==> src/rtl/stoch_dec_pkg.sv <==
// ============================================================================
// Module  : stoch_dec_pkg
// Purpose : shared types, default widths and helpers for the stochastic decoder
// Rev     : 1.0  initial release
// ============================================================================
`default_nettype none

package stoch_dec_pkg;

  localparam int DEF_NWORD = 3;
  localparam int DEF_M     = 8;
  localparam int DEF_NCH   = 2**DEF_NWORD;
  localparam int CNT_W     = DEF_M + 1;
  localparam int IDX_W     = DEF_NWORD;

  typedef enum logic [1:0] {
    ST_IDLE = 2'd0,
    ST_RUN  = 2'd1,
    ST_DONE = 2'd2
  } state_e;

  // Extract lane i from a flat count bus built with the default geometry.
  function automatic logic [CNT_W-1:0] lane_count(
    input logic [DEF_NCH*CNT_W-1:0] flat,
    input int unsigned              lane
  );
    return flat[lane*CNT_W +: CNT_W];
  endfunction

endpackage

`default_nettype wire

==> src/rtl/stoch_argmax.sv <==
// ============================================================================
// Module  : stoch_argmax
// Purpose : combinational argmax tree over NCH values, ties go to lowest index
// Rev     : 1.0  initial release
// ============================================================================
`default_nettype none

module stoch_argmax
  import stoch_dec_pkg::*;
#(
  parameter int NCH = DEF_NCH,
  parameter int W   = CNT_W,
  parameter int IW  = IDX_W
) (
  input  logic [NCH*W-1:0] vals,
  output logic [IW-1:0]    idx
);

  // Heap-ordered tree: leaves at NCH..2*NCH-1, node k reduces children 2k, 2k+1.
  // The left child always covers lower indices, so it wins unless strictly beaten.
  always_comb begin : p_tree
    logic [W-1:0]  node_v [1:2*NCH-1];
    logic [IW-1:0] node_i [1:2*NCH-1];
    for (int i = 0; i < NCH; i++) begin
      node_v[NCH+i] = vals[i*W +: W];
      node_i[NCH+i] = IW'(i);
    end
    for (int k = NCH - 1; k >= 1; k--) begin
      if (node_v[2*k+1] > node_v[2*k]) begin
        node_v[k] = node_v[2*k+1];
        node_i[k] = node_i[2*k+1];
      end else begin
        node_v[k] = node_v[2*k];
        node_i[k] = node_i[2*k];
      end
    end
    idx = node_i[1];
  end

endmodule

`default_nettype wire

==> src/rtl/stoch_decoder.sv <==
// ============================================================================
// Module  : stoch_decoder
// Purpose : per-lane ones counter over a 2**M window with argmax readout.
//           Optional early stop at THR enabled by STOCH_DEC_EARLY_STOP_EN.
// Rev     : 1.0  initial release
// ============================================================================
`default_nettype none

module stoch_decoder
  import stoch_dec_pkg::*;
#(
  parameter int NWORD = DEF_NWORD,
  parameter int M     = DEF_M,
  parameter int NCH   = 2**NWORD
`ifdef STOCH_DEC_EARLY_STOP_EN
  , parameter int THR = 2**(M-1)
`endif
) (
  input  logic                   clk,
  input  logic                   rst_n,
  input  logic                   start,
  input  logic                   abort,
  input  logic                   inference,
  input  logic [NCH-1:0]         bits_in,
  output logic                   busy,
  output logic                   done,
  output logic                   valid,
  output logic [NCH*(M+1)-1:0]   counts,
  output logic [NWORD-1:0]       winner
);

  localparam int CW = M + 1;

  state_e              state_q, state_d;
  logic [NCH*CW-1:0]   cnt_q, cnt_d, cnt_inc;
  logic [M-1:0]        win_q, win_d;
  logic [NWORD-1:0]    winner_q, winner_d;
  logic                busy_q, busy_d;
  logic                done_q, done_d;
  logic                valid_q, valid_d;
  logic [NWORD-1:0]    argmax_idx;
  logic [NWORD-1:0]    end_winner;
  logic                win_end;

  always_comb begin
    cnt_inc = '0;
    for (int i = 0; i < NCH; i++) begin
      cnt_inc[i*CW +: CW] = cnt_q[i*CW +: CW] + {{M{1'b0}}, bits_in[i]};
    end
  end

  // Winner is taken from the counts that include the final counted cycle.
  stoch_argmax #(
    .NCH (NCH),
    .W   (CW),
    .IW  (NWORD)
  ) u_argmax (
    .vals (cnt_inc),
    .idx  (argmax_idx)
  );

`ifdef STOCH_DEC_EARLY_STOP_EN
  logic [NCH-1:0]   hit;
  logic [NWORD-1:0] hit_idx;

  always_comb begin
    hit     = '0;
    hit_idx = '0;
    for (int i = 0; i < NCH; i++) begin
      hit[i] = (cnt_inc[i*CW +: CW] >= CW'(THR));
    end
    for (int i = NCH - 1; i >= 0; i--) begin
      if (hit[i]) hit_idx = NWORD'(i);
    end
  end

  assign win_end    = (win_q == {M{1'b1}}) || (|hit);
  assign end_winner = (|hit) ? hit_idx : argmax_idx;
`else
  assign win_end    = (win_q == {M{1'b1}});
  assign end_winner = argmax_idx;
`endif

  always_comb begin
    state_d  = state_q;
    cnt_d    = cnt_q;
    win_d    = win_q;
    winner_d = winner_q;
    busy_d   = busy_q;
    done_d   = 1'b0;
    valid_d  = valid_q;
    if (abort) begin
      state_d  = ST_IDLE;
      cnt_d    = '0;
      win_d    = '0;
      winner_d = '0;
      busy_d   = 1'b0;
      valid_d  = 1'b0;
    end else if (start) begin
      state_d = ST_RUN;
      cnt_d   = '0;
      win_d   = '0;
      busy_d  = 1'b1;
      valid_d = 1'b0;
    end else if (state_q == ST_RUN && inference) begin
      cnt_d = cnt_inc;
      win_d = win_q + M'(1);
      if (win_end) begin
        state_d  = ST_DONE;
        busy_d   = 1'b0;
        done_d   = 1'b1;
        valid_d  = 1'b1;
        winner_d = end_winner;
      end
    end
  end

  always_ff @(posedge clk or negedge rst_n) begin
    if (!rst_n) begin
      state_q  <= ST_IDLE;
      cnt_q    <= '0;
      win_q    <= '0;
      winner_q <= '0;
      busy_q   <= 1'b0;
      done_q   <= 1'b0;
      valid_q  <= 1'b0;
    end else begin
      state_q  <= state_d;
      cnt_q    <= cnt_d;
      win_q    <= win_d;
      winner_q <= winner_d;
      busy_q   <= busy_d;
      done_q   <= done_d;
      valid_q  <= valid_d;
    end
  end

  assign busy   = busy_q;
  assign done   = done_q;
  assign valid  = valid_q;
  assign counts = cnt_q;
  assign winner = winner_q;

endmodule

`default_nettype wire

==> config.mk <==
export PLATFORM = asap7
export DESIGN_NAME = stoch_decoder
export DESIGN_NICKNAME = d
export VERILOG_FILES = /design/src/rtl/stoch_dec_pkg.sv /design/src/rtl/stoch_argmax.sv /design/src/rtl/stoch_decoder.sv
export SDC_FILE = /design/constraint.sdc
export NUM_CORES = 1
export LEC_CHECK = 0
export BUFFER_PORTS_ARGS = -buffer_cell BUFx2_ASAP7_75t_R
export CORE_ASPECT_RATIO = 1.5
export CORE_MARGIN = 0.5
export CORE_UTILIZATION = 62
export CORNER = WC
export CTS_CLUSTER_DIAMETER = 5
export CTS_CLUSTER_SIZE = 25
export DETAILED_ROUTE_END_ITERATION = 6
export PLACE_DENSITY = 0.92
export SLEW_MARGIN = 10
export SYNTH_ARGS = -nofsm -noshare
export SYNTH_HDL_FRONTEND = slang
export SYNTH_SLANG_ARGS = --single-unit
==> constraint.sdc <==
# times in ps, capacitances in fF
create_clock -name clk -period 1572 [get_ports clk]
set_clock_uncertainty 20 [all_clocks]
set_input_delay 78.6 -clock clk [delete_from_list [all_inputs] [get_ports clk]]
set_output_delay 78.6 -clock clk [all_outputs]
set_load 5 [all_outputs]
==> Word level (Yosys, flattened, before mapping) <==
Index checks and enable logic that the tools add are counted.
Widths: inputs -> output; s select.
{ "totals": {"register_bits": 88, "output_inout_bits": 78, "word_cells": 72} }
{ "op_classes": {"addsub": 9, "n_lt_le_gt_ge": 7, "n_eq_ne": 3, "n_mux": 39, "n_reduce_logical": 7} }
{ "op_table": {"columns": ["cell", "count"], "rows": [
  ["$mux 72", 3],
  ["$add 9x1->9", 8],
  ["$gt 9x9->1", 7],
  ["$mux 9", 6],
  ["$mux 8", 3],
  ["$mux 1", 16],
  ["$mux 3", 5],
  ["$mux 2", 6],
  ["$add 8x1->8 const B", 1],
  ["$eq 8x8->1 const B", 1],
  ["$reduce_bool 3->1", 2],
  ["$reduce_bool 2->1", 2],
  ["$reduce_and 3->1", 1],
  ["$eq 2x1->1 const B", 1],
  ["$ne 2x1->1 const B", 1],
  ["$reduce_and 2->1", 1],
  ["$logic_and 1x1->1", 1]
]} }

==> Longest topological paths before layout <==
Gate-level depths: netlist (run 1).
{ "logic_depth": {"word_depth": 11, "mapped_depth": 24, "mapped_depth_nobuf": 19} }

==> Hierarchy <==
A second synthesis (run 1) with hierarchy kept.
{ "unflattened": {"cells_unflattened": 1082, "area_unflattened_um2": 135.230} }
{ "modules_own_cells": {"columns": ["mod", "instances", "cells_each", "area_per_inst_um2", "seq_area_each_um2"], "rows": [
  ["stoch_decoder", 1, 650, 86.489, 32.601],
  ["stoch_argmax", 1, 432, 48.741, 0.000]
]} }

==> Least setup slack after synthesis (run 1) <==
Ideal clock, no wire load.
{ "synth_timing": {"kind": "reg-to-reg", "start": "register cnt_q[2], in the netlist counts[2]", "end": "register winner_q[0], in the netlist winner[0]", "setup_time_ps": 34.7, "arrival_time_ps": 1199.8, "required_time_ps": 1517.3, "slack_ps": 317.5, "stages_incl_launch_ff": 21, "period_less_slack_ps": 1254.5, "path_cell_list": "DFFASRHQNx1 > INVx1 > AND4x1 > XNOR2x2 > OR3x1 > OA211x2 > AO33x2 > OA211x2 > AO21x1 > OA33x2 > OA211x2 > AND4x1 > AO32x1 > BUFx2 > OR3x1 > OA211x2 > OR5x1 > NOR3x1 > OA211x2 > OA31x2 > AO211x2"} }
{ "synth_via": {"elab_chain_cells": 11, "elab_cells_between_ends": 13} }
{ "synth_lines": {"columns": ["element", "line", "text"], "rows": [
  ["from (decl)", "stoch_decoder.sv:35", "logic [NCH*CW-1:0] cnt_q, cnt_d, cnt_inc;"],
  ["from (signal assigned)", "stoch_decoder.sv:129", "cnt_q <= cnt_d;"],
  ["$add 9x1->9 (*)", "stoch_decoder.sv:48", "cnt_inc[i*CW +: CW] = cnt_q[i*CW +: CW] + {{M{1'b0}}, bits_in[i]};"],
  ["$gt 9x9->1", "stoch_argmax.sv:29", "if (node_v[2*k+1] > node_v[2*k]) begin"],
  ["$mux 9", "stoch_argmax.sv:29", null],
  ["$gt 9x9->1", "stoch_argmax.sv:29", null],
  ["$mux 9", "stoch_argmax.sv:29", null],
  ["$gt 9x9->1", "stoch_argmax.sv:29", null],
  ["$mux 3 (*)", "stoch_argmax.sv:29", null],
  ["$mux 3 (*)", "stoch_decoder.sv:108", "if (win_end) begin"],
  ["$mux 3 (*)", "stoch_decoder.sv:105", "end else if (state_q == ST_RUN && inference) begin"],
  ["$mux 3 (*)", "stoch_decoder.sv:99", "end else if (start) begin"],
  ["$mux 3 (*)", "stoch_decoder.sv:92", "if (abort) begin"],
  ["to (signal assigned)", "stoch_decoder.sv:131", "winner_q <= winner_d;"],
  ["to (decl)", "stoch_decoder.sv:37", "logic [NWORD-1:0] winner_q, winner_d;"]
]} }
Mark *: on every way between the ends. The rest lies on a longest branch, timed or not. The select of a mux whose other input is x is not followed.
A chain may end at the register's enable or synchronous reset.

==> Worst setup path in the final report (run 1) <==
{ "layout_timing": {"start": "register cnt_q[57], in the netlist counts[57]", "end": "register winner_q[0], in the netlist winner[0]"} }
Same word-level chain as after synthesis.

==> impl_metrics.ini, run 1 <==
[drt]
initialDrtViolationCount = 164
drc = 0
vias = 10350
wl_mm = 2.793
drtAntennaViolNets = 0
wl_per_cell_um = 2.134
viasPerCell = 7.910
firstDrtPassIters = 4

[sta]
tightest_slew_ps = 249.2
maxSlewViolCount = 0
finalSetupViolCount = 0
final.setup.tns_ps = 0
period_needed_ps = 1342
maxSlewHeadroom = 0.2211
max_clock_freq_ghz = 0.7453
finalHoldViolations = 0
setup_slack_ps = 230.3
fin_crit_sh = 0.8535
rsz0062_at_grt = false

[final_layout]
most-common-layout-cells = INVx1 (100), BUFx2 (95), NAND2x1 (92), OA211x2 (92)
final_common_cell = INVx1
layout-drive-gt1-share = 0.3917
final_util = 0.6766
final_nets = 1185
final_cell_area_um2 = 144.5
fillCellCount = 1067
antenna_cells = 0
syn2layout_area_growth_pct = 6.489

[power_and_ir_drop]
peakVddDrop_mv = 0.5115
p_leak_nw = 1767
power_density_mw_per_mm2 = 1093
p_total_uw = 158.0

[cts]
postCtsSetupBuffers = 0
clock_latency_ps = 104
cts_sinks = 86
cts-root-buf = BUFx4
cts_buffers = 9
cts_max_path_buffers = 2
tritoncts = done
cts_resized = 0
clkTransAtPathRegs_ps = 48
htreeDepth = 3

[placed_design]
place.gp.congestion = 0.5800
placed_area_um2 = 142.3
portBuffers = 90
pre_cts_slack_ps = 251.4
place_hpwl_mm = 2.117

[run]
maxCapViolations = 0

[worst_setup_path]
reg2reg_from = counts[57]$_DFFE_PN0P_
r2r_cells = 19
crit_arrival_ps = 1395
cp_max_fo = 17
start_kind = flop
crit_path_end_kind = flop
crit_required_ps = 1625
startpoint = counts[57]$_DFFE_PN0P_
worst-setup-path-type = flop to flop
r2r_setup_slack_ps = 230

[global_routing]
overflow = 0
grtUsageTotal = 0.1389
grt_pass1_wl_mm = 4.465
grt_max_degree = 97
grt_pass1_vias = 9499

[yosys]
synth.distinct_cells = 50
synth_cells = 1081
synth_ff_type = DFFASRHQNx1
synth-seq-cells = 86
syn_area_um2 = 135.7
ys_seq_area_frac = 0.2402
ys_async_sr_fraction = 1.000
avgSynthCellArea_um2 = 0.1256
yosysWarnings = 1

[floorplan]
std_cell_rows = 66
dieArea_um2 = 250.1
core_area_um2 = 213.6
die_w_um = 13.08
start_util = 0.6353
dieHeight_um = 19.12
boundaryPins = 91

[worst_hold_path]
worstHoldPathType = primary input to asynchronous set/reset pin

[outcome]
status = complete, no violations
==> cells in the mapped netlist, drive strengths merged (2+ instances only) <==
master / count / area [um^2]
OR2: 32 / 2.916
AOI211: 13 / 2.274
OAI22: 12 / 1.750
DFFASRHQN: 86 / 32.60
OA211: 92 / 10.73
BUF: 103 / 7.990
AOI22: 13 / 1.895
NOR3: 11 / 1.764
OA22: 5 / 0.7290
AO221: 7 / 1.021
INV: 101 / 4.432
OA21: 32 / 3.266
OR5: 13 / 1.531
NOR2: 37 / 3.237
AO211: 10 / 2.333
AND4: 20 / 2.070
AO31: 9 / 2.100
NAND2: 92 / 8.048
OA31: 5 / 1.094
OAI21: 22 / 2.566
AOI21: 23 / 2.683
XOR2: 10 / 1.618
OA33: 2 / 0.2916
NAND3: 4 / 0.6415
AND2: 52 / 4.607
OR3: 44 / 3.849
AO21: 62 / 5.438
AO22: 2 / 0.2624
AO32: 6 / 0.6998
AND3: 34 / 2.974
AND5: 10 / 1.166
MAJ: 11 / 1.443
XNOR2: 81 / 12.99
OR4: 21 / 2.143
==> through the flow <==
stage | instances | hold WS, ps
after global placement | 1289 | 69.73
final | 1309 | 8.386
after CTS | 1309 | 9.644
after floorplan | 1166 | 30.35
after global routing | 1309 | 6.905
after detailed placement | 1289 | 69.24
==> layout make-up <==
cell class                 count  area [um^2]  area share
multi-input combinational    790        90.66      0.6273
clock inverter                 6       0.8748    0.006053
tie                           86        3.762     0.02603
timing repair buffer          98        7.261     0.05024
tap                          132        3.849     0.02663
clock buffer                  10        1.094    0.007566
inverter                     101        4.432     0.03067
sequential                    86        32.60      0.2256
==> final timing paths <==
kind	to
setup / recovery	winner[0]$_DFFE_PN0P_
hold / removal	counts[3]$_DFFE_PN0P_
setup reg to reg	winner[0]$_DFFE_PN0P_
hold reg to reg	counts[71]$_DFFE_PN0P_
max in group asynchronous	counts[40]$_DFFE_PN0P_
min in group clk	state_q[1]$_DFFE_PN0P_
==> flip-flops by register name, summed over array words and instances, names as in the netlist <==
register,flops
done,1
state_q,2
winner,3
win_q,8
counts,72
==> logic make-up after synthesis <==
group                      synth area share
and+or+nand+nor                      0.2575
AOI/OAI and AO/OA                    0.2922
buffers and inverters               0.09152
xor gates and xnor gates             0.1076
DFF                                  0.2402
adders and majority gates           0.01063
other                             0.0003223
==> critical path, stage by stage (launching register included) <==
cell and delay, ps:
DFFASRHQNx1 134, OR3x1 63, OR4x1 83, OR4x1 79, OA211x2 70, OR4x1 66
AOI211x1 57, OAI21x1 65, AO32x1 76, OA211x2 59, AO21x1 40, AO211x2 37
OA211x2 94, OR2x6 58, OA211x2 57, OR5x1 85, NOR3x1 28, OA211x2 55
OA31x2 45, AO211x2 34
==> metal layers <==
metal | routed length [um] | up-vias | track usage
M2 | 837 | 5697 | 0.2798
M6 | 0 | 0 | 0
M5 | 89 | 0 | 0.04120
M3 | 1629 | 648 | 0.3257
M4 | 237 | 99 | 0.01952
M1 | - | 3910 | -
M7 | 0 | - | 0
==> repair_timing <==
action / 4_1_cts / 5_1_grt
hold buffers: 4 / 0
hold endpoints to repair: 37 / 0
setup endpoints to repair: 0 / 0
==> power by group <==
| part | switching (mW) | internal (mW) |
|---|---|---|
| combinational | 0.0528 | 0.0399 |
| sequential | 0.00147 | 0.0295 |
| clock | 0.0206 | 0.0120 |
(Power assumes the default switching activity.)
==> inputs of run 2 (changes only) <==
--- a/config.mk
+++ b/config.mk
@@ -6,7 +6,7 @@
 export NUM_CORES = 1
 export LEC_CHECK = 0
 export BUFFER_PORTS_ARGS = -buffer_cell BUFx2_ASAP7_75t_R
-export CORE_ASPECT_RATIO = 1.5
+export CORE_ASPECT_RATIO = 0.8
 export CORE_MARGIN = 0.5
 export CORE_UTILIZATION = 62
 export CORNER = WC
==> impl_metrics.ini, run 2 (synthesis results as in run 1) <==
[outcome]
status = complete, no violations

[sta]
maxSlewViolCount = 0
tightest_slew_ps = 270.0
finalSetupViolCount = 0
maxSlewHeadroom = 0.1563
setup_slack_ps = 233.6
rsz0062_at_grt = false
final.setup.tns_ps = 0
period_needed_ps = 1338
finalHoldViolations = 0
worst_hold_slack_ps = 13.57
fin_crit_sh = 0.8514
max_clock_freq_ghz = 0.7472

[placed_design]
portBuffers = 90
dp_cells = 1253
pre_cts_slack_ps = 255.3
place_hpwl_mm = 2.069
place.gp.congestion = 0.6275

[power_and_ir_drop]
p_total_uw = 155.6
power_density_mw_per_mm2 = 1087
peakVddDrop_mv = 0.7282
p_leak_nw = 1764

[drt]
wl_per_cell_um = 2.134
wl_mm = 2.715
wl_m4_um = 313
firstDrtPassIters = 4
viasPerCell = 8.248
drtAntennaViolNets = 0
initialDrtViolationCount = 253
m2_length_um = 998
top_layer = M5
vias = 10490
wl_m3_mm = 1.348
drc = 0

[worst_setup_path]
start_kind = flop
crit_required_ps = 1622
path_cells = OR3x1, OR4x1, OR4x1, OA211x2, OR4x1, AOI211x1, OAI21x1, AO32x1, OA211x2, AO21x1, AO211x2, OA211x2, OR2x6, OA211x2, OR5x1, NOR3x1, OA211x2, OA31x2, AO211x2
crit_path_top_delay_cell = DFFASRHQNx1
critPathCapture = winner[1]$_DFFE_PN0P_
crit_path_end_kind = flop
r2r_cells = 19
r2r_end = winner[1]$_DFFE_PN0P_
crit_arrival_ps = 1388
crit_top_cell = OA211x2
reg2reg_from = counts[57]$_DFFE_PN0P_
crit_path_max_incr_delay_ps = 133
startpoint = counts[57]$_DFFE_PN0P_
worst-setup-path-type = flop to flop
r2r_setup_slack_ps = 234
cp_max_fo = 17

[cts]
htreeDepth = 3
postCtsSetupBuffers = 0
tritoncts = done
cts-root-buf = BUFx4
cts_max_path_buffers = 2
clock_latency_ps = 99
cts_sinks = 86
clkTransAtPathRegs_ps = 40
cts_buffers = 9

[final_layout]
antenna_cells = 0
final_nets = 1184
final_common_cell = INVx1
layout-drive-gt1-share = 0.3912
fin_cells = 1272
largest_reg_flops = 72
syn2layout_area_growth_pct = 5.425
most-common-layout-cells = INVx1 (100), BUFx2 (95), NAND2x1 (92), OA211x2 (92)

[run]
maxCapViolations = 0

[floorplan]
die_w_um = 17.54
dieHeight_um = 14.23
start_util = 0.6359
std_cell_rows = 48
dieArea_um2 = 249.7
boundaryPins = 91
core_area_um2 = 213.5

[worst_hold_path]
worstHoldPathType = primary input to asynchronous set/reset pin

[global_routing]
grt_pass1_vias = 9085
grt_pass1_wl_mm = 4.321
grtUsageTotal = 0.1321
grt_max_degree = 97
overflow = 0
run 2: cell types whose count changed in the layout (fill, tap and decap cells not counted), sizes merged:
cell | before | now
CKINVDC | 1 | 0
INV | 106 | 104
BUF | 108 | 110
run 2: layer usage:
layer,global-route usage,vias to the layer above
M1,-,3907
M6,0,0
M4,0.02463,78
M2,0.3244,5745
M3,0.2688,762
M7,0,-
M5,0.02390,0
run 2: critical path, delay by kind of cell (launching register included):
kind / cells / cell delay [ps]
AOI/OAI and AO/OA: 12 / 690
DFF: 1 / 133
and+or+nand+nor: 7 / 461
run 2: worst min-delay path by stage:
| stage | start | to | cells after the start |
|---|---|---|---|
| after floorplan | rst_n | counts[0]$_DFFE_PN0P_ | 0 |
| after global placement | state_q[0]$_DFFE_PN0P_ | state_q[0]$_DFFE_PN0P_ | 1 |
| after detailed placement | counts[71]$_DFFE_PN0P_ | counts[71]$_DFFE_PN0P_ | 1 |
| after CTS | abort | state_q[1]$_DFFE_PN0P_ | 3 |
| after global routing | start | state_q[0]$_DFFE_PN0P_ | 4 |
| final | rst_n | counts[43]$_DFFE_PN0P_ | 2 |
run 2: cell type report:
type	instances	area [um^2]
clock buffer	13	1.414
multi-input combinational	790	90.66
fill	1115	70.36
sequential	86	32.60
clock inverter	3	0.2187
timing repair buffer	97	7.203
inverter	101	4.432
tap	96	2.799
tie	86	3.762
run 2: what timing repair did:
action,4_1_cts,5_1_grt
gates resized for setup,0,0
hold endpoints to repair,18,1
hold buffers,2,1
run 2: report_power, final:
| part | internal, mW | total [mW] | switching, mW |
|---|---|---|---|
| clock | 0.0130 | 0.0307 | 0.0176 |
| sequential | 0.0295 | 0.0311 | 0.00145 |
| combinational | 0.0399 | 0.0938 | 0.0523 |
| total | 0.0824 | 0.156 | 0.0714 |
run 2: through the flow:
stage | utilization | area, um^2
floorplan | - | 139.4
global placement | 0.6617 | 141.2
detailed placement | 0.6617 | 141.2
CTS | 0.6700 | 143.0
global route | 0.6704 | 143.1
finish | 0.6704 | 143.1
==> inputs of run 3 (changes only) <==
--- a/config.mk
+++ b/config.mk
@@ -5,6 +5,7 @@
 export SDC_FILE = /design/constraint.sdc
 export NUM_CORES = 1
 export LEC_CHECK = 0
+export ABC_AREA = 1
 export BUFFER_PORTS_ARGS = -buffer_cell BUFx2_ASAP7_75t_R
 export CORE_ASPECT_RATIO = 0.8
 export CORE_MARGIN = 0.5
==> impl_metrics.ini, run 3 <==
[outcome]
status = complete, no violations

[yosys]
synth_comb_area_leader = simple AND/OR/NAND/NOR gates
ys_top_cells_by_area = DFFASRHQNx1 (23%), NAND2x1 (10%), XOR2x2 (9.3%)
synth_cells = 1177
synth_ff_type = DFFASRHQNx1
avgSynthCellArea_um2 = 0.1217
synth.distinct_cells = 40
synth_xor_area_frac = 0.1065
yosysTopAreaCell = DFFASRHQNx1
ys_seq_area_frac = 0.2275
synthAdderAreaFrac = 0.001832
synth-seq-cells = 86
synth_top_area_frac = 0.2275
yosys.area_share.simple = 0.3641
synth_most_common_cell = INVx1
syn_area_um2 = 143.3
ys_async_sr_fraction = 1.000
synth_compound_area_frac = 0.2027
yosysWarnings = 1
synth_commonest_cells = INVx1 (190), NAND2x1 (167), NOR2x1 (139)

[global_routing]
grt_pass1_vias = 9156
overflow = 0
grtUsageTotal = 0.1222
grt_pass1_wl_mm = 4.256
grt_max_degree = 56

[final_layout]
layout-drive-gt1-share = 0.2547
antenna_cells = 0
final_common_cell = INVx1
most-common-layout-cells = INVx1 (189), NAND2x1 (167), NOR2x1 (139)
final_nets = 1340
final_util = 0.6769
syn2layout_area_growth_pct = 8.130
largest_reg_flops = 72

[drt]
wl_per_cell_um = 1.781
firstDrtPassIters = 4
vias = 10060
wl_m3_mm = 1.229
viasPerCell = 7.027
drtAntennaViolNets = 0
initialDrtViolationCount = 242
m2_length_mm = 1.023
wl_mm = 2.549
wl_m4_um = 263
drc = 0

[sta]
maxSlewViolCount = 0
tightest_slew_ps = 272.9
finalHoldViolations = 0
setup_slack_ps = 220.4
finalSetupViolCount = 0
rsz0062_at_grt = false
max_clock_freq_ghz = 0.7399
fin_crit_sh = 0.8598
final.setup.tns_ps = 0
worst_hold_slack_ps = 6.710
maxSlewHeadroom = 0.1470
period_needed_ps = 1352

[worst_setup_path]
startpoint = counts[64]$_DFFE_PN0P_
crit_family = simple AND/OR/NAND/NOR gates
crit_arrival_ps = 1401
reg2reg_from = counts[64]$_DFFE_PN0P_
cp_max_fo = 18
start_kind = flop
cp_num_buf_inv = 1
worst-setup-path-type = flop to flop
crit_path_top_delay_cell = OAI21x1
crit_required_ps = 1621
crit_path_max_incr_delay_ps = 148
crit_path_end_kind = flop

[floorplan]
dieArea_um2 = 262.7
core_area_um2 = 228.9
boundaryPins = 91
die_w_um = 18.00
std_cell_rows = 50
start_util = 0.6260
dieHeight_um = 14.60

[placed_design]
pre_cts_slack_ps = 231.1
portBuffers = 90
place_hpwl_mm = 2.083
place.gp.congestion = 0.5753

[cts]
cts_buffers = 9
tritoncts = done
htreeDepth = 3
cts_sinks = 86
clkTransAtPathRegs_ps = 40
cts-root-buf = BUFx4
clock_latency_ps = 99
cts_max_path_buffers = 2

[power_and_ir_drop]
peakVddDrop_mv = 0.3868
p_int_uw = 59.49
net-switching-power_uw = 53.61
p_leak_nw = 1822
seq_power_share = 0.242
power_density_mw_per_mm2 = 741.7
clkPwrFrac = 0.273
p_total_uw = 114.9
comb_power_share = 0.485
p_sw_frac = 0.4665

[worst_hold_path]
worstHoldPathType = primary input to flop
hold_start = abort

[run]
maxCapViolations = 0
-- run 3: cell count changes after synthesis, sizes merged, moves of 62 or more --
cell and delta:
NAND2 +118, OA211 -91, XOR2 +74, NOR2 +114, BUF -62, INV +122, XNOR2 -70, OAI21 +81
-- run 3: cell families (layout without fill, tap and decap cells) --
logic type                 count (synthesis)  in the layout
other                                      1             86
DFF                                       86             86
and+or+nand+nor                          485            485
AOI/OAI and AO/OA                        244            244
adders and majority gates                  2              2
buffers and inverters                    264            333
xor gates and xnor gates                  95             95
-- run 3: final timing paths --
path / endpoint / slack, ps / cells after the start
worst max-delay path: winner[0]$_DFFE_PN0P_ / 220 / 26
worst min-delay path: state_q[0]$_DFFE_PN0P_ / 7 / 3
worst max register to register: winner[0]$_DFFE_PN0P_ / 220 / 26
worst min register to register: win_q[3]$_DFFE_PN0P_ / 66 / 1
max in group asynchronous: counts[4]$_DFFE_PN0P_ / 1291 / 3
min in group asynchronous: counts[57]$_DFFE_PN0P_ / 12 / 2
-- run 3: area by class of cell --
cell class | count | area (um^2)
inverters | 223 | 10.32
flip-flops and latches | 86 | 32.60
fillers | 1119 | 73.96
well taps | 100 | 2.916
multi-input cells | 826 | 96.74
clock inverters | 2 | 0.1750
repair buffers | 95 | 6.955
tie cells | 86 | 3.762
clock buffers | 13 | 1.473
-- run 3: metal layers --
metal  GRT usage  up-vias  part of all wire
M1             -     3909                 -
M2        0.3155     5530              0.40
M3        0.2376      563              0.48
M4       0.02516       54              0.10
M5       0.01789        0             0.013
M6             0        0                 0
M7             0        -                 0
-- run 3: power groups by stage --
stage	logic, mW	registers, mW	clock network, mW
CTS	0.0558	0.0278	0.0318
finish	0.0558	0.0278	0.0313
global route	0.0588	0.0278	0.0334
global placement	0.0547	0.0287	0
detailed placement	0.0556	0.0287	0
floorplan	0.0519	0.0287	0
-- run 3: stage by stage --
stage	std cells	instance area, um^2
after detailed placement	1414	153.1
after floorplan	1262	147.0
after global routing	1431	154.9
final	1431	154.9
after CTS	1431	154.9
after global placement	1414	153.1
-- run 3: worst min-delay path, stage by stage --
cell and delay [ps]:
BUFx2 24, AOI21x1 21, OA21x2 29
-- run 3: repair_timing --
action                                 in CTS  in global routing
setup buffers                               0                  0
resized for setup                           0                  0
hold buffers                                2                  0
endpoints found under the hold margin      10                  0
